--- config.mk ---
export PLATFORM = ihp-sg13g2
export DESIGN_NAME = playback_controller_flat
export DESIGN_NICKNAME = d
export VERILOG_FILES = /design/src/rtl/playback_controller_pkg.sv /design/src/rtl/playback_controller_if.sv /design/src/rtl/playback_controller_gap_timer.sv /design/src/rtl/playback_controller.sv /design/src/flat_wrapper.sv
export SDC_FILE = /design/constraint.sdc
export NUM_CORES = 1
export LEC_CHECK = 0
export ABC_AREA = 0
export BUFFER_PORTS_ARGS = -buffer_cell sg13g2_buf_2
export CAP_MARGIN = 25
export CORE_UTILIZATION = 52
export CTS_CLUSTER_DIAMETER = 40
export DETAILED_ROUTE_END_ITERATION = 12
export PLACE_DENSITY = 0.8
export SETUP_SLACK_MARGIN = 0.3
export SLEW_MARGIN = 20
export SYNTH_ARGS = -nofsm -noshare
export SYNTH_HDL_FRONTEND = slang
export SYNTH_SLANG_ARGS = --single-unit
--- constraint.sdc ---
create_clock -name clk -period 1.2 [get_ports clk]
set_input_delay 0.24 -clock clk [delete_from_list [all_inputs] [get_ports clk]]
set_output_delay 0.24 -clock clk [all_outputs]
set_load 0.02 [all_outputs]
--- src/rtl/playback_controller_pkg.sv ---
// Shared constants, state encodings and repeat-mode codes for the auto-mode playback sequencer.
package playback_controller_pkg;
  localparam int SONG_BITS     = 3;
  localparam int SONG_CNT_BITS = 8;
  localparam logic [SONG_BITS-1:0] NO_SONG = '1;

  typedef enum logic [2:0] {PB_IDLE, PB_LOAD, PB_PLAY, PB_GAP, PB_PAUSE} pb_state_t;

  localparam logic [1:0] RPT_STOP = 2'b00;
  localparam logic [1:0] RPT_ONE  = 2'b01;
  localparam logic [1:0] RPT_ALL  = 2'b10;
endpackage

--- src/rtl/playback_controller_if.sv ---
// Button/ROM/sound-engine bundle of the playback controller; master drives controls, slave is the controller.
interface playback_controller_if #(
  parameter int SONG_W = playback_controller_pkg::SONG_BITS,
  parameter int CNT_W  = playback_controller_pkg::SONG_CNT_BITS
);
  logic              en;
  logic [SONG_W-1:0] song_sel;
  logic              play_btn;
  logic              next_btn;
  logic              prev_btn;
  logic [1:0]        repeat_mode;
  logic [CNT_W-1:0]  track_len;
  logic              note_done;
  logic [SONG_W-1:0] song_idx;
  logic [CNT_W-1:0]  note_idx;
  logic              note_req;
  logic              note_abort;
  logic              playing;
  logic              mute;

  modport master (
    output en, song_sel, play_btn, next_btn, prev_btn, repeat_mode, track_len, note_done,
    input  song_idx, note_idx, note_req, note_abort, playing, mute
  );
  modport slave (
    input  en, song_sel, play_btn, next_btn, prev_btn, repeat_mode, track_len, note_done,
    output song_idx, note_idx, note_req, note_abort, playing, mute
  );
endinterface

--- src/rtl/playback_controller_gap_timer.sv ---
// Silent-gap down-counter between notes: load arms it, count decrements, expire flags the last gap cycle.
module playback_controller_gap_timer #(
  parameter int GAP_CYCLES = 2500000,
  localparam int W = $clog2(GAP_CYCLES + 1)
) (
  input  logic clk,
  input  logic rst,
  input  logic load,
  input  logic count,
  output logic expire
);
  logic [W-1:0] cnt;

  // Loaded with GAP_CYCLES-1 so the timer reads zero in the final gap cycle.
  always_ff @(posedge clk or posedge rst)
    if (rst)                    cnt <= '0;
    else if (load)              cnt <= W'(GAP_CYCLES - 1);
    else if (count && cnt != 0) cnt <= cnt - 1'b1;

  assign expire = (cnt == '0);
endmodule

--- src/rtl/playback_controller.sv ---
// Auto-mode song sequencer driving Song ROM addresses and the Sound engine start/done handshake.
// Optional inter-note silent gap compiled in with NOTE_GAP_EN.
module playback_controller
  import playback_controller_pkg::*;
#(
  parameter int SONG_W     = SONG_BITS,
  parameter int CNT_W      = SONG_CNT_BITS,
  parameter int NUM_SONGS  = 4,
  parameter int GAP_CYCLES = 2500000
) (
  input  logic                 clk,
  input  logic                 rst,
  playback_controller_if.slave bus
);
  localparam logic [SONG_W-1:0] LAST_SONG = SONG_W'(NUM_SONGS - 1);
  localparam logic [SONG_W-1:0] NONE      = SONG_W'(NO_SONG);

  pb_state_t         state, nxt_state;
  logic [SONG_W-1:0] nxt_song, song_inc, song_dec;
  logic [CNT_W-1:0]  nxt_note;
  logic              pause_pending, nxt_pp, nxt_abort;

  assign song_inc = (bus.song_idx >= LAST_SONG) ? '0 : bus.song_idx + 1'b1;
  assign song_dec = (bus.song_idx == '0 || bus.song_idx > LAST_SONG) ? LAST_SONG : bus.song_idx - 1'b1;

`ifdef NOTE_GAP_EN
  logic gap_load, gap_expire;

  playback_controller_gap_timer #(.GAP_CYCLES(GAP_CYCLES)) u_gap (
    .clk   (clk),
    .rst   (rst),
    .load  (gap_load),
    .count (state == PB_GAP),
    .expire(gap_expire)
  );
`else
  wire unused_gap_cfg = ^GAP_CYCLES;
`endif

  always_comb begin
    nxt_state = state;
    nxt_song  = bus.song_idx;
    nxt_note  = bus.note_idx;
    nxt_pp    = pause_pending;
    nxt_abort = 1'b0;
`ifdef NOTE_GAP_EN
    gap_load  = 1'b0;
`endif
    if (!bus.en) begin
      nxt_state = PB_IDLE;
      nxt_note  = '0;
      nxt_pp    = 1'b0;
      nxt_abort = (state == PB_PLAY);
      if (state == PB_IDLE) nxt_song = bus.song_sel;
    end else if (state == PB_IDLE) begin
      nxt_song = bus.song_sel;
      nxt_note = '0;
      if (bus.play_btn && bus.song_sel != NONE) nxt_state = PB_LOAD;
    end else if (bus.next_btn || bus.prev_btn) begin
      nxt_song  = bus.next_btn ? song_inc : song_dec;
      nxt_note  = '0;
      nxt_pp    = 1'b0;
      nxt_state = PB_LOAD;
      nxt_abort = (state == PB_PLAY);
    end else begin
      case (state)
        PB_LOAD: nxt_state = PB_PLAY;
        PB_PLAY:
          // A pause request wins over a coincident note_done, which is dropped.
          if (bus.play_btn) nxt_pp = 1'b1;
          else if (bus.note_done) begin
            if (bus.note_idx < bus.track_len) begin
              nxt_note = bus.note_idx + 1'b1;
              if (pause_pending) begin
                nxt_state = PB_PAUSE;
                nxt_pp    = 1'b0;
              end else begin
`ifdef NOTE_GAP_EN
                nxt_state = PB_GAP;
                gap_load  = 1'b1;
`else
                nxt_state = PB_LOAD;
`endif
              end
            end else begin
              nxt_note = '0;
              case (bus.repeat_mode)
                RPT_ONE: nxt_state = PB_LOAD;
                RPT_ALL: begin
                  nxt_song  = song_inc;
                  nxt_state = PB_LOAD;
                end
                default: begin
                  nxt_state = PB_IDLE;
                  nxt_pp    = 1'b0;
                end
              endcase
              if (nxt_state == PB_LOAD && pause_pending) begin
                nxt_state = PB_PAUSE;
                nxt_pp    = 1'b0;
              end
            end
          end
`ifdef NOTE_GAP_EN
        PB_GAP:
          if (bus.play_btn)     nxt_state = PB_PAUSE;
          else if (gap_expire)  nxt_state = PB_LOAD;
`endif
        PB_PAUSE: if (bus.play_btn) nxt_state = PB_LOAD;
        default:  nxt_state = PB_IDLE;
      endcase
    end
  end

  // Outputs are decoded from the next state so they are registered yet aligned with it.
  always_ff @(posedge clk or posedge rst)
    if (rst) begin
      state          <= PB_IDLE;
      pause_pending  <= 1'b0;
      bus.song_idx   <= '0;
      bus.note_idx   <= '0;
      bus.note_req   <= 1'b0;
      bus.note_abort <= 1'b0;
      bus.playing    <= 1'b0;
      bus.mute       <= 1'b1;
    end else begin
      state          <= nxt_state;
      pause_pending  <= nxt_pp;
      bus.song_idx   <= nxt_song;
      bus.note_idx   <= nxt_note;
      bus.note_req   <= (nxt_state == PB_LOAD);
      bus.note_abort <= nxt_abort;
      bus.playing    <= (nxt_state == PB_LOAD) || (nxt_state == PB_PLAY) || (nxt_state == PB_GAP);
      bus.mute       <= (nxt_state != PB_PLAY);
    end
endmodule
--- src/flat_wrapper.sv ---
// flat-port wrapper written by rule: the top's interface ports become plain ports
module playback_controller_flat import playback_controller_pkg::*;
#(
  parameter int SONG_W     = SONG_BITS,
  parameter int CNT_W      = SONG_CNT_BITS,
  parameter int NUM_SONGS  = 4,
  parameter int GAP_CYCLES = 2500000
)
  (clk, rst, bus_en, bus_song_sel, bus_play_btn, bus_next_btn, bus_prev_btn, bus_repeat_mode, bus_track_len, bus_note_done, bus_song_idx, bus_note_idx, bus_note_req, bus_note_abort, bus_playing, bus_mute);
  playback_controller_if #(.SONG_W(SONG_W), .CNT_W(CNT_W)) bus_i ();
  input  logic clk;
  input  logic rst;
  input wire logic [$bits(bus_i.en)-1:0] bus_en;
  input wire logic [$bits(bus_i.song_sel)-1:0] bus_song_sel;
  input wire logic [$bits(bus_i.play_btn)-1:0] bus_play_btn;
  input wire logic [$bits(bus_i.next_btn)-1:0] bus_next_btn;
  input wire logic [$bits(bus_i.prev_btn)-1:0] bus_prev_btn;
  input wire logic [$bits(bus_i.repeat_mode)-1:0] bus_repeat_mode;
  input wire logic [$bits(bus_i.track_len)-1:0] bus_track_len;
  input wire logic [$bits(bus_i.note_done)-1:0] bus_note_done;
  output wire logic [$bits(bus_i.song_idx)-1:0] bus_song_idx;
  output wire logic [$bits(bus_i.note_idx)-1:0] bus_note_idx;
  output wire logic [$bits(bus_i.note_req)-1:0] bus_note_req;
  output wire logic [$bits(bus_i.note_abort)-1:0] bus_note_abort;
  output wire logic [$bits(bus_i.playing)-1:0] bus_playing;
  output wire logic [$bits(bus_i.mute)-1:0] bus_mute;
  assign bus_i.en = bus_en;
  assign bus_i.song_sel = bus_song_sel;
  assign bus_i.play_btn = bus_play_btn;
  assign bus_i.next_btn = bus_next_btn;
  assign bus_i.prev_btn = bus_prev_btn;
  assign bus_i.repeat_mode = bus_repeat_mode;
  assign bus_i.track_len = bus_track_len;
  assign bus_i.note_done = bus_note_done;
  assign bus_song_idx = bus_i.song_idx;
  assign bus_note_idx = bus_i.note_idx;
  assign bus_note_req = bus_i.note_req;
  assign bus_note_abort = bus_i.note_abort;
  assign bus_playing = bus_i.playing;
  assign bus_mute = bus_i.mute;
  playback_controller #(.SONG_W(SONG_W), .CNT_W(CNT_W), .NUM_SONGS(NUM_SONGS), .GAP_CYCLES(GAP_CYCLES)) u_core (.clk(clk), .rst(rst), .bus(bus_i));
endmodule
**Word-level counts from Yosys, hierarchy flattened**

Index checks and enable logic that the tools add are counted.

- Register bits after elaboration: 19
- Output and inout port bits: 15

- Add/subtract/negate cells: 3
- $lt $le $gt $ge: 3
- Equal/unequal tests: 20
- Muxes and demuxes: 50
- Reduce and logical (&&, ||, !) cells: 16

Operators by type and width:

| kind | number |
|---|---|
| two-way mux 3 bit | 29 |
| two-way mux 8 bit | 7 |
| two-way mux 1 bit | 13 |
| inequality test 4 x 1 -> 1 bit, second input constant | 3 |
| == test 3 x 1 -> 1 bit, second input constant | 3 |
| == test 3 x 2 -> 1 bit, second input constant | 3 |
| inequality test 3 x 1 -> 1 bit, second input constant | 3 |
| case mux 3 bit (3 select lines) | 1 |
| nonzero test 3 bit | 3 |
| adder 8 x 1 -> 8 bit, second input constant | 1 |
| less-than comparator 8 bit | 1 |
| zero test 3 bit | 2 |
| inequality test 6 x 2 -> 1 bit, second input constant | 1 |
| AND reduction 6 bit | 1 |
| logical OR 1 bit | 4 |
| inequality test 4 x 2 -> 1 bit, second input constant | 1 |
| AND reduction 4 bit | 1 |
| adder 3 x 1 -> 3 bit, second input constant | 1 |
| == test 3 bit, second input constant | 1 |
| >= comparator 3 x 2 -> 1 bit, second input constant | 1 |
| greater-than comparator 3 x 2 -> 1 bit, second input constant | 1 |
| inequality test 3 x 2 -> 1 bit, second input constant | 1 |
| inequality test 3 bit, second input constant | 1 |
| AND reduction 3 bit | 1 |
| other kinds (7) | 8 |

**Logic depth before layout (Yosys ltp)**

Gate-level depths: netlist of run 1.

- Depth in word-level cells: 23
- Gate-level depth with buffers: 8
- Mapped depth without buffers: 6

**Worst setup path after synthesis of run 1**

No wires, ideal clock.

- Path type: reg2reg
- Start point: register u_core.bus.note_idx[1] (netlist name)
- End point: register u_core.bus.playing (netlist name)
- Library setup time: 0.119 ns
- Arrival: 0.981 ns
- Required time: 1.081 ns
- Slack: 0.100 ns
- Cell stages (with the launch flop): 7
- Path buffers: 0
- Path through: dfrbpq_1 -> nor2b_2 -> o21ai_1 -> a221oi_1 -> o21ai_1 -> a21o_1 -> or2_1

- Longest elaborated chain between the ends: 11
- Elaborated cells on any way between the ends: 13

RTL lines:

| what | line | RTL |
|---|---|---|
| less-than comparator 8 bit * | playback_controller.sv:72 | `if (bus.note_idx < bus.track_len) begin` |
| two-way mux 3 bit * | playback_controller.sv:72 |  |
| two-way mux 3 bit * | playback_controller.sv:71 | `else if (bus.note_done) begin` |
| two-way mux 3 bit * | playback_controller.sv:70 | `if (bus.play_btn) nxt_pp = 1'b1;` |
| case mux 3 bit (3 select lines) * | playback_controller.sv:66 | `case (state)` |
| two-way mux 3 bit * | playback_controller.sv:59 | `end else if (bus.next_btn \|\| bus.prev_btn) begin` |
| two-way mux 3 bit * | playback_controller.sv:55 | `end else if (state == PB_IDLE) begin` |
| two-way mux 3 bit * | playback_controller.sv:49 | `if (!bus.en) begin` |
| via u_core.nxt_state[0] | playback_controller.sv:18 | `pb_state_t state, nxt_state;` |
| == test 3 x 1 -> 1 bit / == test 3 x 2 -> 1 bit (equally long branches) | playback_controller.sv:133 | `bus.playing <= (nxt_state == PB_LOAD) \|\| (nxt_state == PB_PLAY) \|\| (nxt_state == PB_GAP);` |
| logical OR 1 bit | playback_controller.sv:133 |  |
| logical OR 1 bit * | playback_controller.sv:133 |  |

The timed path passes the listed nets; every way through them passes the cells marked *.
A chain may end at the register's enable or synchronous reset.

**Final worst setup path of run 1**

- Start point: register u_core.bus.note_idx[2] (netlist name)
- End point: register u_core.bus.note_idx[0] (netlist name)

- Longest elaborated chain between the ends: 8

RTL lines:

| what | line |
|---|---|
| less-than comparator 8 bit | playback_controller.sv:72 |
| two-way mux 8 bit | playback_controller.sv:72 |
| two-way mux 8 bit | playback_controller.sv:71 |
| two-way mux 8 bit | playback_controller.sv:70 |
| two-way mux 8 bit | playback_controller.sv:66 |
| two-way mux 8 bit | playback_controller.sv:59 |
| two-way mux 8 bit | playback_controller.sv:55 |
| two-way mux 8 bit | playback_controller.sv:49 |

Every way passes these cells. The select of a mux whose other input is x is not followed.

==> flow_metrics.py, run 1 <==
metrics = {
    "finish": {
        "drive_gt1_share_pct": 31.9,
        "num_antenna_cells": 0,
        "nets": 210,
        "final_core_util_pct": 67.9,
        "synthToLayoutAreaGrowth_pct": 25.2,
    },
    "detailed_routing": {
        "wire_per_inst_um": 23.6,
        "drt_iter0_markers": 140,
        "metal3_wirelength_um": 1770,
        "wl_metal2_um": 2510,
        "drc": 0,
        "firstDrtPassIters": 4,
        "viasPerCell": 5.97,
        "dr_total_vias": 1141,
        "wirelength_um": 4510,
        "metal4_length_um": 220,
        "ant_nets": 0,
    },
    "power_and_ir_drop": {
        "power.switching_mw": 0.251,
        "internal_power_mw": 1.04,
        "power_leakage_nw": 86.9,
        "powerDensity_nw_per_um2": 502,
        "ir_worst_vdd_v": 0.00312,
        "sw_frac_of_total_pct": 19.5,
        "power.total_mw": 1.29,
        "p_comb_share_pct": 15.6,
        "p_seq_share_pct": 66.9,
        "clkPwrFrac_pct": 17.6,
    },
    "clock_tree": {
        "clock_latency_ns": 0.19,
        "clkSlewWorstSetupHoldPaths_ns": 0.06,
        "clock_sinks": 18,
        "root_buffer": "buf_2",
        "numCtsBuffers": 5,
        "cts_max_level": 2,
        "ctsHoldBuffers": 0,
        "clock_path_buffers": 2,
        "cts_tree": "done",
    },
    "synthesis": {
        "ys_top_cells_by_area": "dfrbpq_1 (43%), nor2_1 (7.1%), o21ai_1 (5.3%)",
        "syn-num-nets": 159,
        "yosys_warnings": 1,
        "synth_seq_area_share_pct": 43.0,
        "synth_most_common_cell": "nor2_1",
        "syn-instance-count": 139,
        "synth_commonest_cells": "nor2_1 (20), dfrbpq_1 (18), o21ai_1 (12), inv_1 (11), nand2b_1 (10)",
        "synth_top_area_share_pct": 43.0,
        "synth_compound_area_share_pct": 14.2,
        "synth_seq_cells": 18,
        "synth_comb_area_leader": "simple AND/OR/NAND/NOR gates",
        "synth_largest_area_cell": "dfrbpq_1",
        "synthMuxAreaShare_pct": 3.54,
        "avgSynthCellArea_um2": 14.7,
        "synth-xor-area-share_pct": 7.09,
        "synthFlopType": "dfrbpq_1",
        "synthesis.area_um2": 2050,
        "synth-simple-area-share_pct": 27.5,
        "ys_types": 29,
    },
    "floorplan": {
        "fp.dieH_um": 97.8,
        "core_um2": 3770,
        "rows": 16,
        "num_tap_cells": 0,
        "die_w_um": 97.8,
        "dieArea_um2": 9560,
        "start_util_pct": 54.3,
        "io_pins": 35,
    },
    "setup_path": {
        "required_ns": 1.27,
        "startpoint_type": "register",
        "critPathMaxFanout": 8,
        "cp.arrival_ns": 1.26,
        "critical_path.endpoint_type": "register",
        "criticalPathCategory": "reg -> reg",
        "regToRegSetupSlack_ns": 0.009,
    },
    "place": {
        "hpwlAfterDp_um": 3610,
        "numPortBuffers": 34,
        "dp_slack_ns": -0.103,
        "gp_congestion": 0.498,
    },
    "outcome": {
        "status": "finished, final reports clean",
    },
    "sta": {
        "grt_setup_unrepaired": "true",
        "fmax_mhz": 840,
        "skew_ns": 0.0111,
        "max-slew-margin-rel_pct": 88.5,
        "drv_fanout": 0,
        "worst_pin_slew_ns": 0.287,
        "finalCritPeriodShare_pct": 99.3,
        "finalSetupViolations": 0,
        "finalSetupTns_ns": 0,
        "fin_ws_ns": 0.00890,
        "drv_slew": 0,
        "hold_viol_final": 0,
        "final.min_clock_period_ns": 1.19,
    },
    "worst_hold_path": {
        "hp-class": "in -> reg",
    },
    "global_route": {
        "antenna_found_initial": 0,
        "grt_pass1_vias": 1073,
        "grt_first_pass_wirelength_um": 7230,
        "gr-usage-all-layers_pct": 7.17,
        "grt_max_degree": 9,
        "grt_overflow": 0,
    },
    "run": {
        "max_cap_violations": 0,
    },
}
repair_timing:
item / in CTS / in global routing
endpoints found under the setup margin: 15 / 17
resized for setup: 3 / 4
pin swaps: 11 / 7
setup buffers: 5 / 0
routing by layer:
| metal | GRT usage [%] | up-vias | share of wire (%) |
|---|---|---|---|
| Metal4 | 0 | 2 | 4.9 |
| Metal3 | 9.33 | 51 | 39 |
| Metal5 | 0 | - | 0.20 |
| Metal2 | 20.9 | 504 | 56 |
| Metal1 | - | 584 | - |
sequential cells by signal (all words and copies together), names as in the netlist:
register	cells
u_core.bus.mute	1
u_core.bus.note_abort	1
u_core.bus.note_idx	8
u_core.bus.playing	1
u_core.bus.song_idx	3
u_core.pause_pending	1
u_core.state	3
power groups by stage:
stage	Clock, mW	Combinational [mW]	Sequential, mW
after floorplan	0	0.100	0.886
after global placement	0	0.182	0.872
after detailed placement	0	0.190	0.873
after CTS	0.236	0.195	0.858
after global routing	0.254	0.219	0.861
final	0.226	0.200	0.860
cell usage in the layout, fill, tap and decap left out, types with 2 or more instances in the layout:
| master | Yosys | routed |
|---|---|---|
| nor2b_1 | 5 | 5 |
| a21oi_2 | 2 | 2 |
| buf_2 | 1 | 40 |
| nand3_1 | 6 | 6 |
| nor2_2 | 1 | 6 |
| buf_8 | 0 | 2 |
| mux2_1 | 4 | 4 |
| nand2_1 | 6 | 6 |
| a22oi_1 | 3 | 3 |
| a221oi_1 | 3 | 3 |
| o21ai_1 | 12 | 12 |
| or2_1 | 3 | 3 |
| nor3_1 | 7 | 6 |
| xnor2_1 | 7 | 7 |
| buf_1 | 0 | 10 |
| dfrbpq_2 | 0 | 6 |
| nand2b_1 | 10 | 10 |
| inv_1 | 11 | 12 |
| a21oi_1 | 7 | 7 |
| nor2_1 | 20 | 15 |
| xor2_1 | 3 | 3 |
| dfrbpq_1 | 18 | 12 |
final cells by class:
class	count	area [um^2]
inverters	12	79.8
fillers	203	1210
clock inverters	2	10.9
clock buffers	6	52.6
repair buffers	46	430
multi-input cells	107	1100
flip-flops and latches	18	893
through the flow:
step	cells	hold WS, ns	area, um^2
2_1_floorplan	139	0.286	2080
3_3_place_gp	178	0.315	2420
3_5_place_dp	178	0.337	2420
4_1_cts	191	0.236	2530
5_1_grt	191	0.232	2560
6_report	191	0.253	2560
kinds of logic after synthesis:
group	count (synthesis)
XOR/XNOR	10
buffers and inverters	14
multiplexers	4
flip-flops	18
AO/OA/AOI/OAI	28
AND/OR/NAND/NOR	65
critical path: stages, from the launching register on:
cell,delay [ns]
dfrbpq_2,0.21
nor2b_1,0.11
a221oi_1,0.05
a221oi_1,0.23
o21ai_1,0.13
buf_1,0.10
a21oi_2,0.18
nor2_2,0.07
final timing paths:
| check | startpoint | cells after the start | endpoint |
|---|---|---|---|
| setup / recovery | u_core.bus.note_idx[2] | 7 | u_core.bus.note_idx[0] |
| hold / removal | bus_en | 2 | u_core.pause_pending |
| setup reg to reg | u_core.bus.note_idx[2] | 7 | u_core.bus.note_idx[0] |
| hold reg to reg | u_core.bus.song_idx[0] | 1 | u_core.bus.song_idx[0] |
| max in group asynchronous | rst | 3 | u_core.bus.note_abort |
| min in group asynchronous | rst | 2 | u_core.bus.mute |
No activity file was read; power rests on OpenSTA's default activity.
==> run 2, diff against run 1 <==
Settings changed: CAP_MARGIN 25 to default.
Clock period 1.2 ns to 1.3 ns, I/O delays scaled along.
==> flow_metrics.py, run 2 (synthesis results as in run 1) <==
metrics = {
    "finish": {
        "synthToLayoutAreaGrowth_pct": 27.0,
        "layout_common_cells": "buf_2 (40), buf_1 (16), inv_1 (12), o21ai_1 (12), dfrbpq_1 (12)",
        "register_area_um2": 893,
        "reg_top3": "u_core.bus.note_idx (8), u_core.bus.song_idx (3), u_core.state (3)",
        "fill_cells": 202,
        "multi_input_area_um2": 1120,
        "largest_reg_flops": 8,
        "drive_gt1_share_pct": 33.2,
        "fin_area_um2": 2600,
        "num_antenna_cells": 0,
        "regMostFlops": "u_core.bus.note_idx",
        "nets": 215,
        "layout_commonest_cell": "buf_2",
    },
    "setup_path": {
        "crit_cells": 7,
        "slowest_delay_ns": 0.22,
        "crit_chain": "nor2b_2, a221oi_1, a221oi_1, o21ai_1, a21oi_2, buf_8, nor2_1",
        "criticalPathCategory": "reg -> reg",
        "startpoint_type": "register",
        "cpMaxStageDelayCell": "o21ai_1",
        "critPathMostFrequentCell": "a221oi_1",
        "critical-path-top-delay-family": "compound AO/OA/AOI/OAI gates",
        "critical_path.endpoint_type": "register",
        "critical_path_buf_inv_count": 1,
        "critPathMaxFanout": 8,
        "ff2ff_path_depth": 7,
        "required_ns": 1.36,
        "cp.arrival_ns": 1.19,
    },
    "sta": {
        "finalSetupTns_ns": 0,
        "drv_slew": 0,
        "finalCritPeriodShare_pct": 86.7,
        "grt_setup_unrepaired": "true",
        "skew_ns": 0.0148,
        "final.min_clock_period_ns": 1.13,
        "fin_ws_ns": 0.172,
        "hold_viol_final": 0,
        "fmax_mhz": 887,
        "max-slew-margin-rel_pct": 91.7,
        "holdWs_ns": 0.261,
        "finalSetupViolations": 0,
        "drv_fanout": 0,
        "worst_pin_slew_ns": 0.209,
    },
    "floorplan": {
        "num_tap_cells": 0,
        "core_um2": 3770,
        "die_w_um": 97.8,
        "io_pins": 35,
        "fp.dieH_um": 97.8,
        "rows": 16,
        "start_util_pct": 54.3,
        "dieArea_um2": 9560,
    },
    "clock_tree": {
        "numCtsBuffers": 5,
        "cts_tree": "done",
        "root_buffer": "buf_2",
        "cts_max_level": 2,
        "clkSlewWorstSetupHoldPaths_ns": 0.07,
        "clock_sinks": 18,
        "clock_path_buffers": 2,
        "ctsHoldBuffers": 0,
        "clock_latency_ns": 0.19,
    },
    "place": {
        "gp_congestion": 0.492,
        "dpl-instance-area_um2": 2410,
        "dp_slack_ns": 0.0263,
        "hpwlAfterDp_um": 3210,
        "numPortBuffers": 34,
    },
    "power_and_ir_drop": {
        "power_leakage_nw": 85.9,
        "power.total_mw": 1.18,
        "powerDensity_nw_per_um2": 455,
        "ir_worst_vdd_v": 0.00304,
    },
    "detailed_routing": {
        "viasPerCell": 5.51,
        "metal3_wirelength_um": 1720,
        "metal4_length_um": 107,
        "drc": 0,
        "firstDrtPassIters": 4,
        "dr_total_vias": 1079,
        "drt_iter0_markers": 90,
        "ant_nets": 0,
        "wire_per_inst_um": 20.9,
        "wl_metal2_um": 2260,
        "wirelength_um": 4090,
    },
    "global_route": {
        "grt_overflow": 0,
        "gr-usage-all-layers_pct": 6.41,
        "antenna_found_initial": 0,
        "grt_max_degree": 9,
        "grt_pass1_vias": 1111,
        "grt_first_pass_wirelength_um": 6620,
    },
    "worst_hold_path": {
        "hp-class": "in -> reg",
        "worstHoldPathCells": 2,
    },
    "run": {
        "max_cap_violations": 0,
    },
    "outcome": {
        "status": "finished, final reports clean",
    },
}
-- run 2: cell types whose count changed in the layout (fill, tap and decap cells not counted) --
cell	delta
buf_1	+6
buf_8	-1
nor2_1	-4
nor2_2	+4
nor2b_1	-1
nor2b_2	+1
-- run 2: power by group --
part	switching [mW]	internal, mW	total [mW]
clock network	0.122	0.0896	0.211
logic	0.0933	0.0860	0.179
registers	0.0152	0.777	0.793
total	0.230	0.953	1.18
-- run 2: layer usage --
| metal | share of wire, % | track usage [%] |
|---|---|---|
| Metal2 | 55 | 17.2 |
| Metal3 | 42 | 9.44 |
| Metal4 | 2.6 | 0 |
| Metal5 | 0 | 0 |
-- run 2: path summary, 6_finish.rpt --
| kind | from | slack (ns) | end |
|---|---|---|---|
| max | u_core.bus.note_idx[2] | 0.17 | u_core.bus.note_idx[0] |
| min | bus_en | 0.26 | u_core.pause_pending |
| max reg2reg | u_core.bus.note_idx[2] | 0.17 | u_core.bus.note_idx[0] |
| min reg2reg | u_core.pause_pending | 0.33 | u_core.state[2] |
| max in group asynchronous | rst | 0.68 | u_core.bus.note_idx[7] |
| min in group asynchronous | rst | 0.40 | u_core.pause_pending |
-- run 2: cell type report --
| type | instances | share of cell area, % |
|---|---|---|
| timing repair buffer | 51 | 17.3 |
| clock inverter | 2 | 0.418 |
| clock buffer | 6 | 2.02 |
| inverter | 12 | 3.07 |
| sequential | 18 | 34.3 |
| multi-input combinational | 107 | 42.9 |
-- run 2: what timing repair did --
item,CTS,global route
endpoints found under the setup margin,14,15
gates resized for setup,6,4
pin swaps,7,3
setup buffers,7,3
cloned,0,0
-- run 2: through the flow --
stage	utilization, %	std cells
after floorplan	-	139
after detailed placement	64.0	178
after global routing	68.9	196
after global placement	64.0	178
after CTS	68.0	193
final	68.9	196
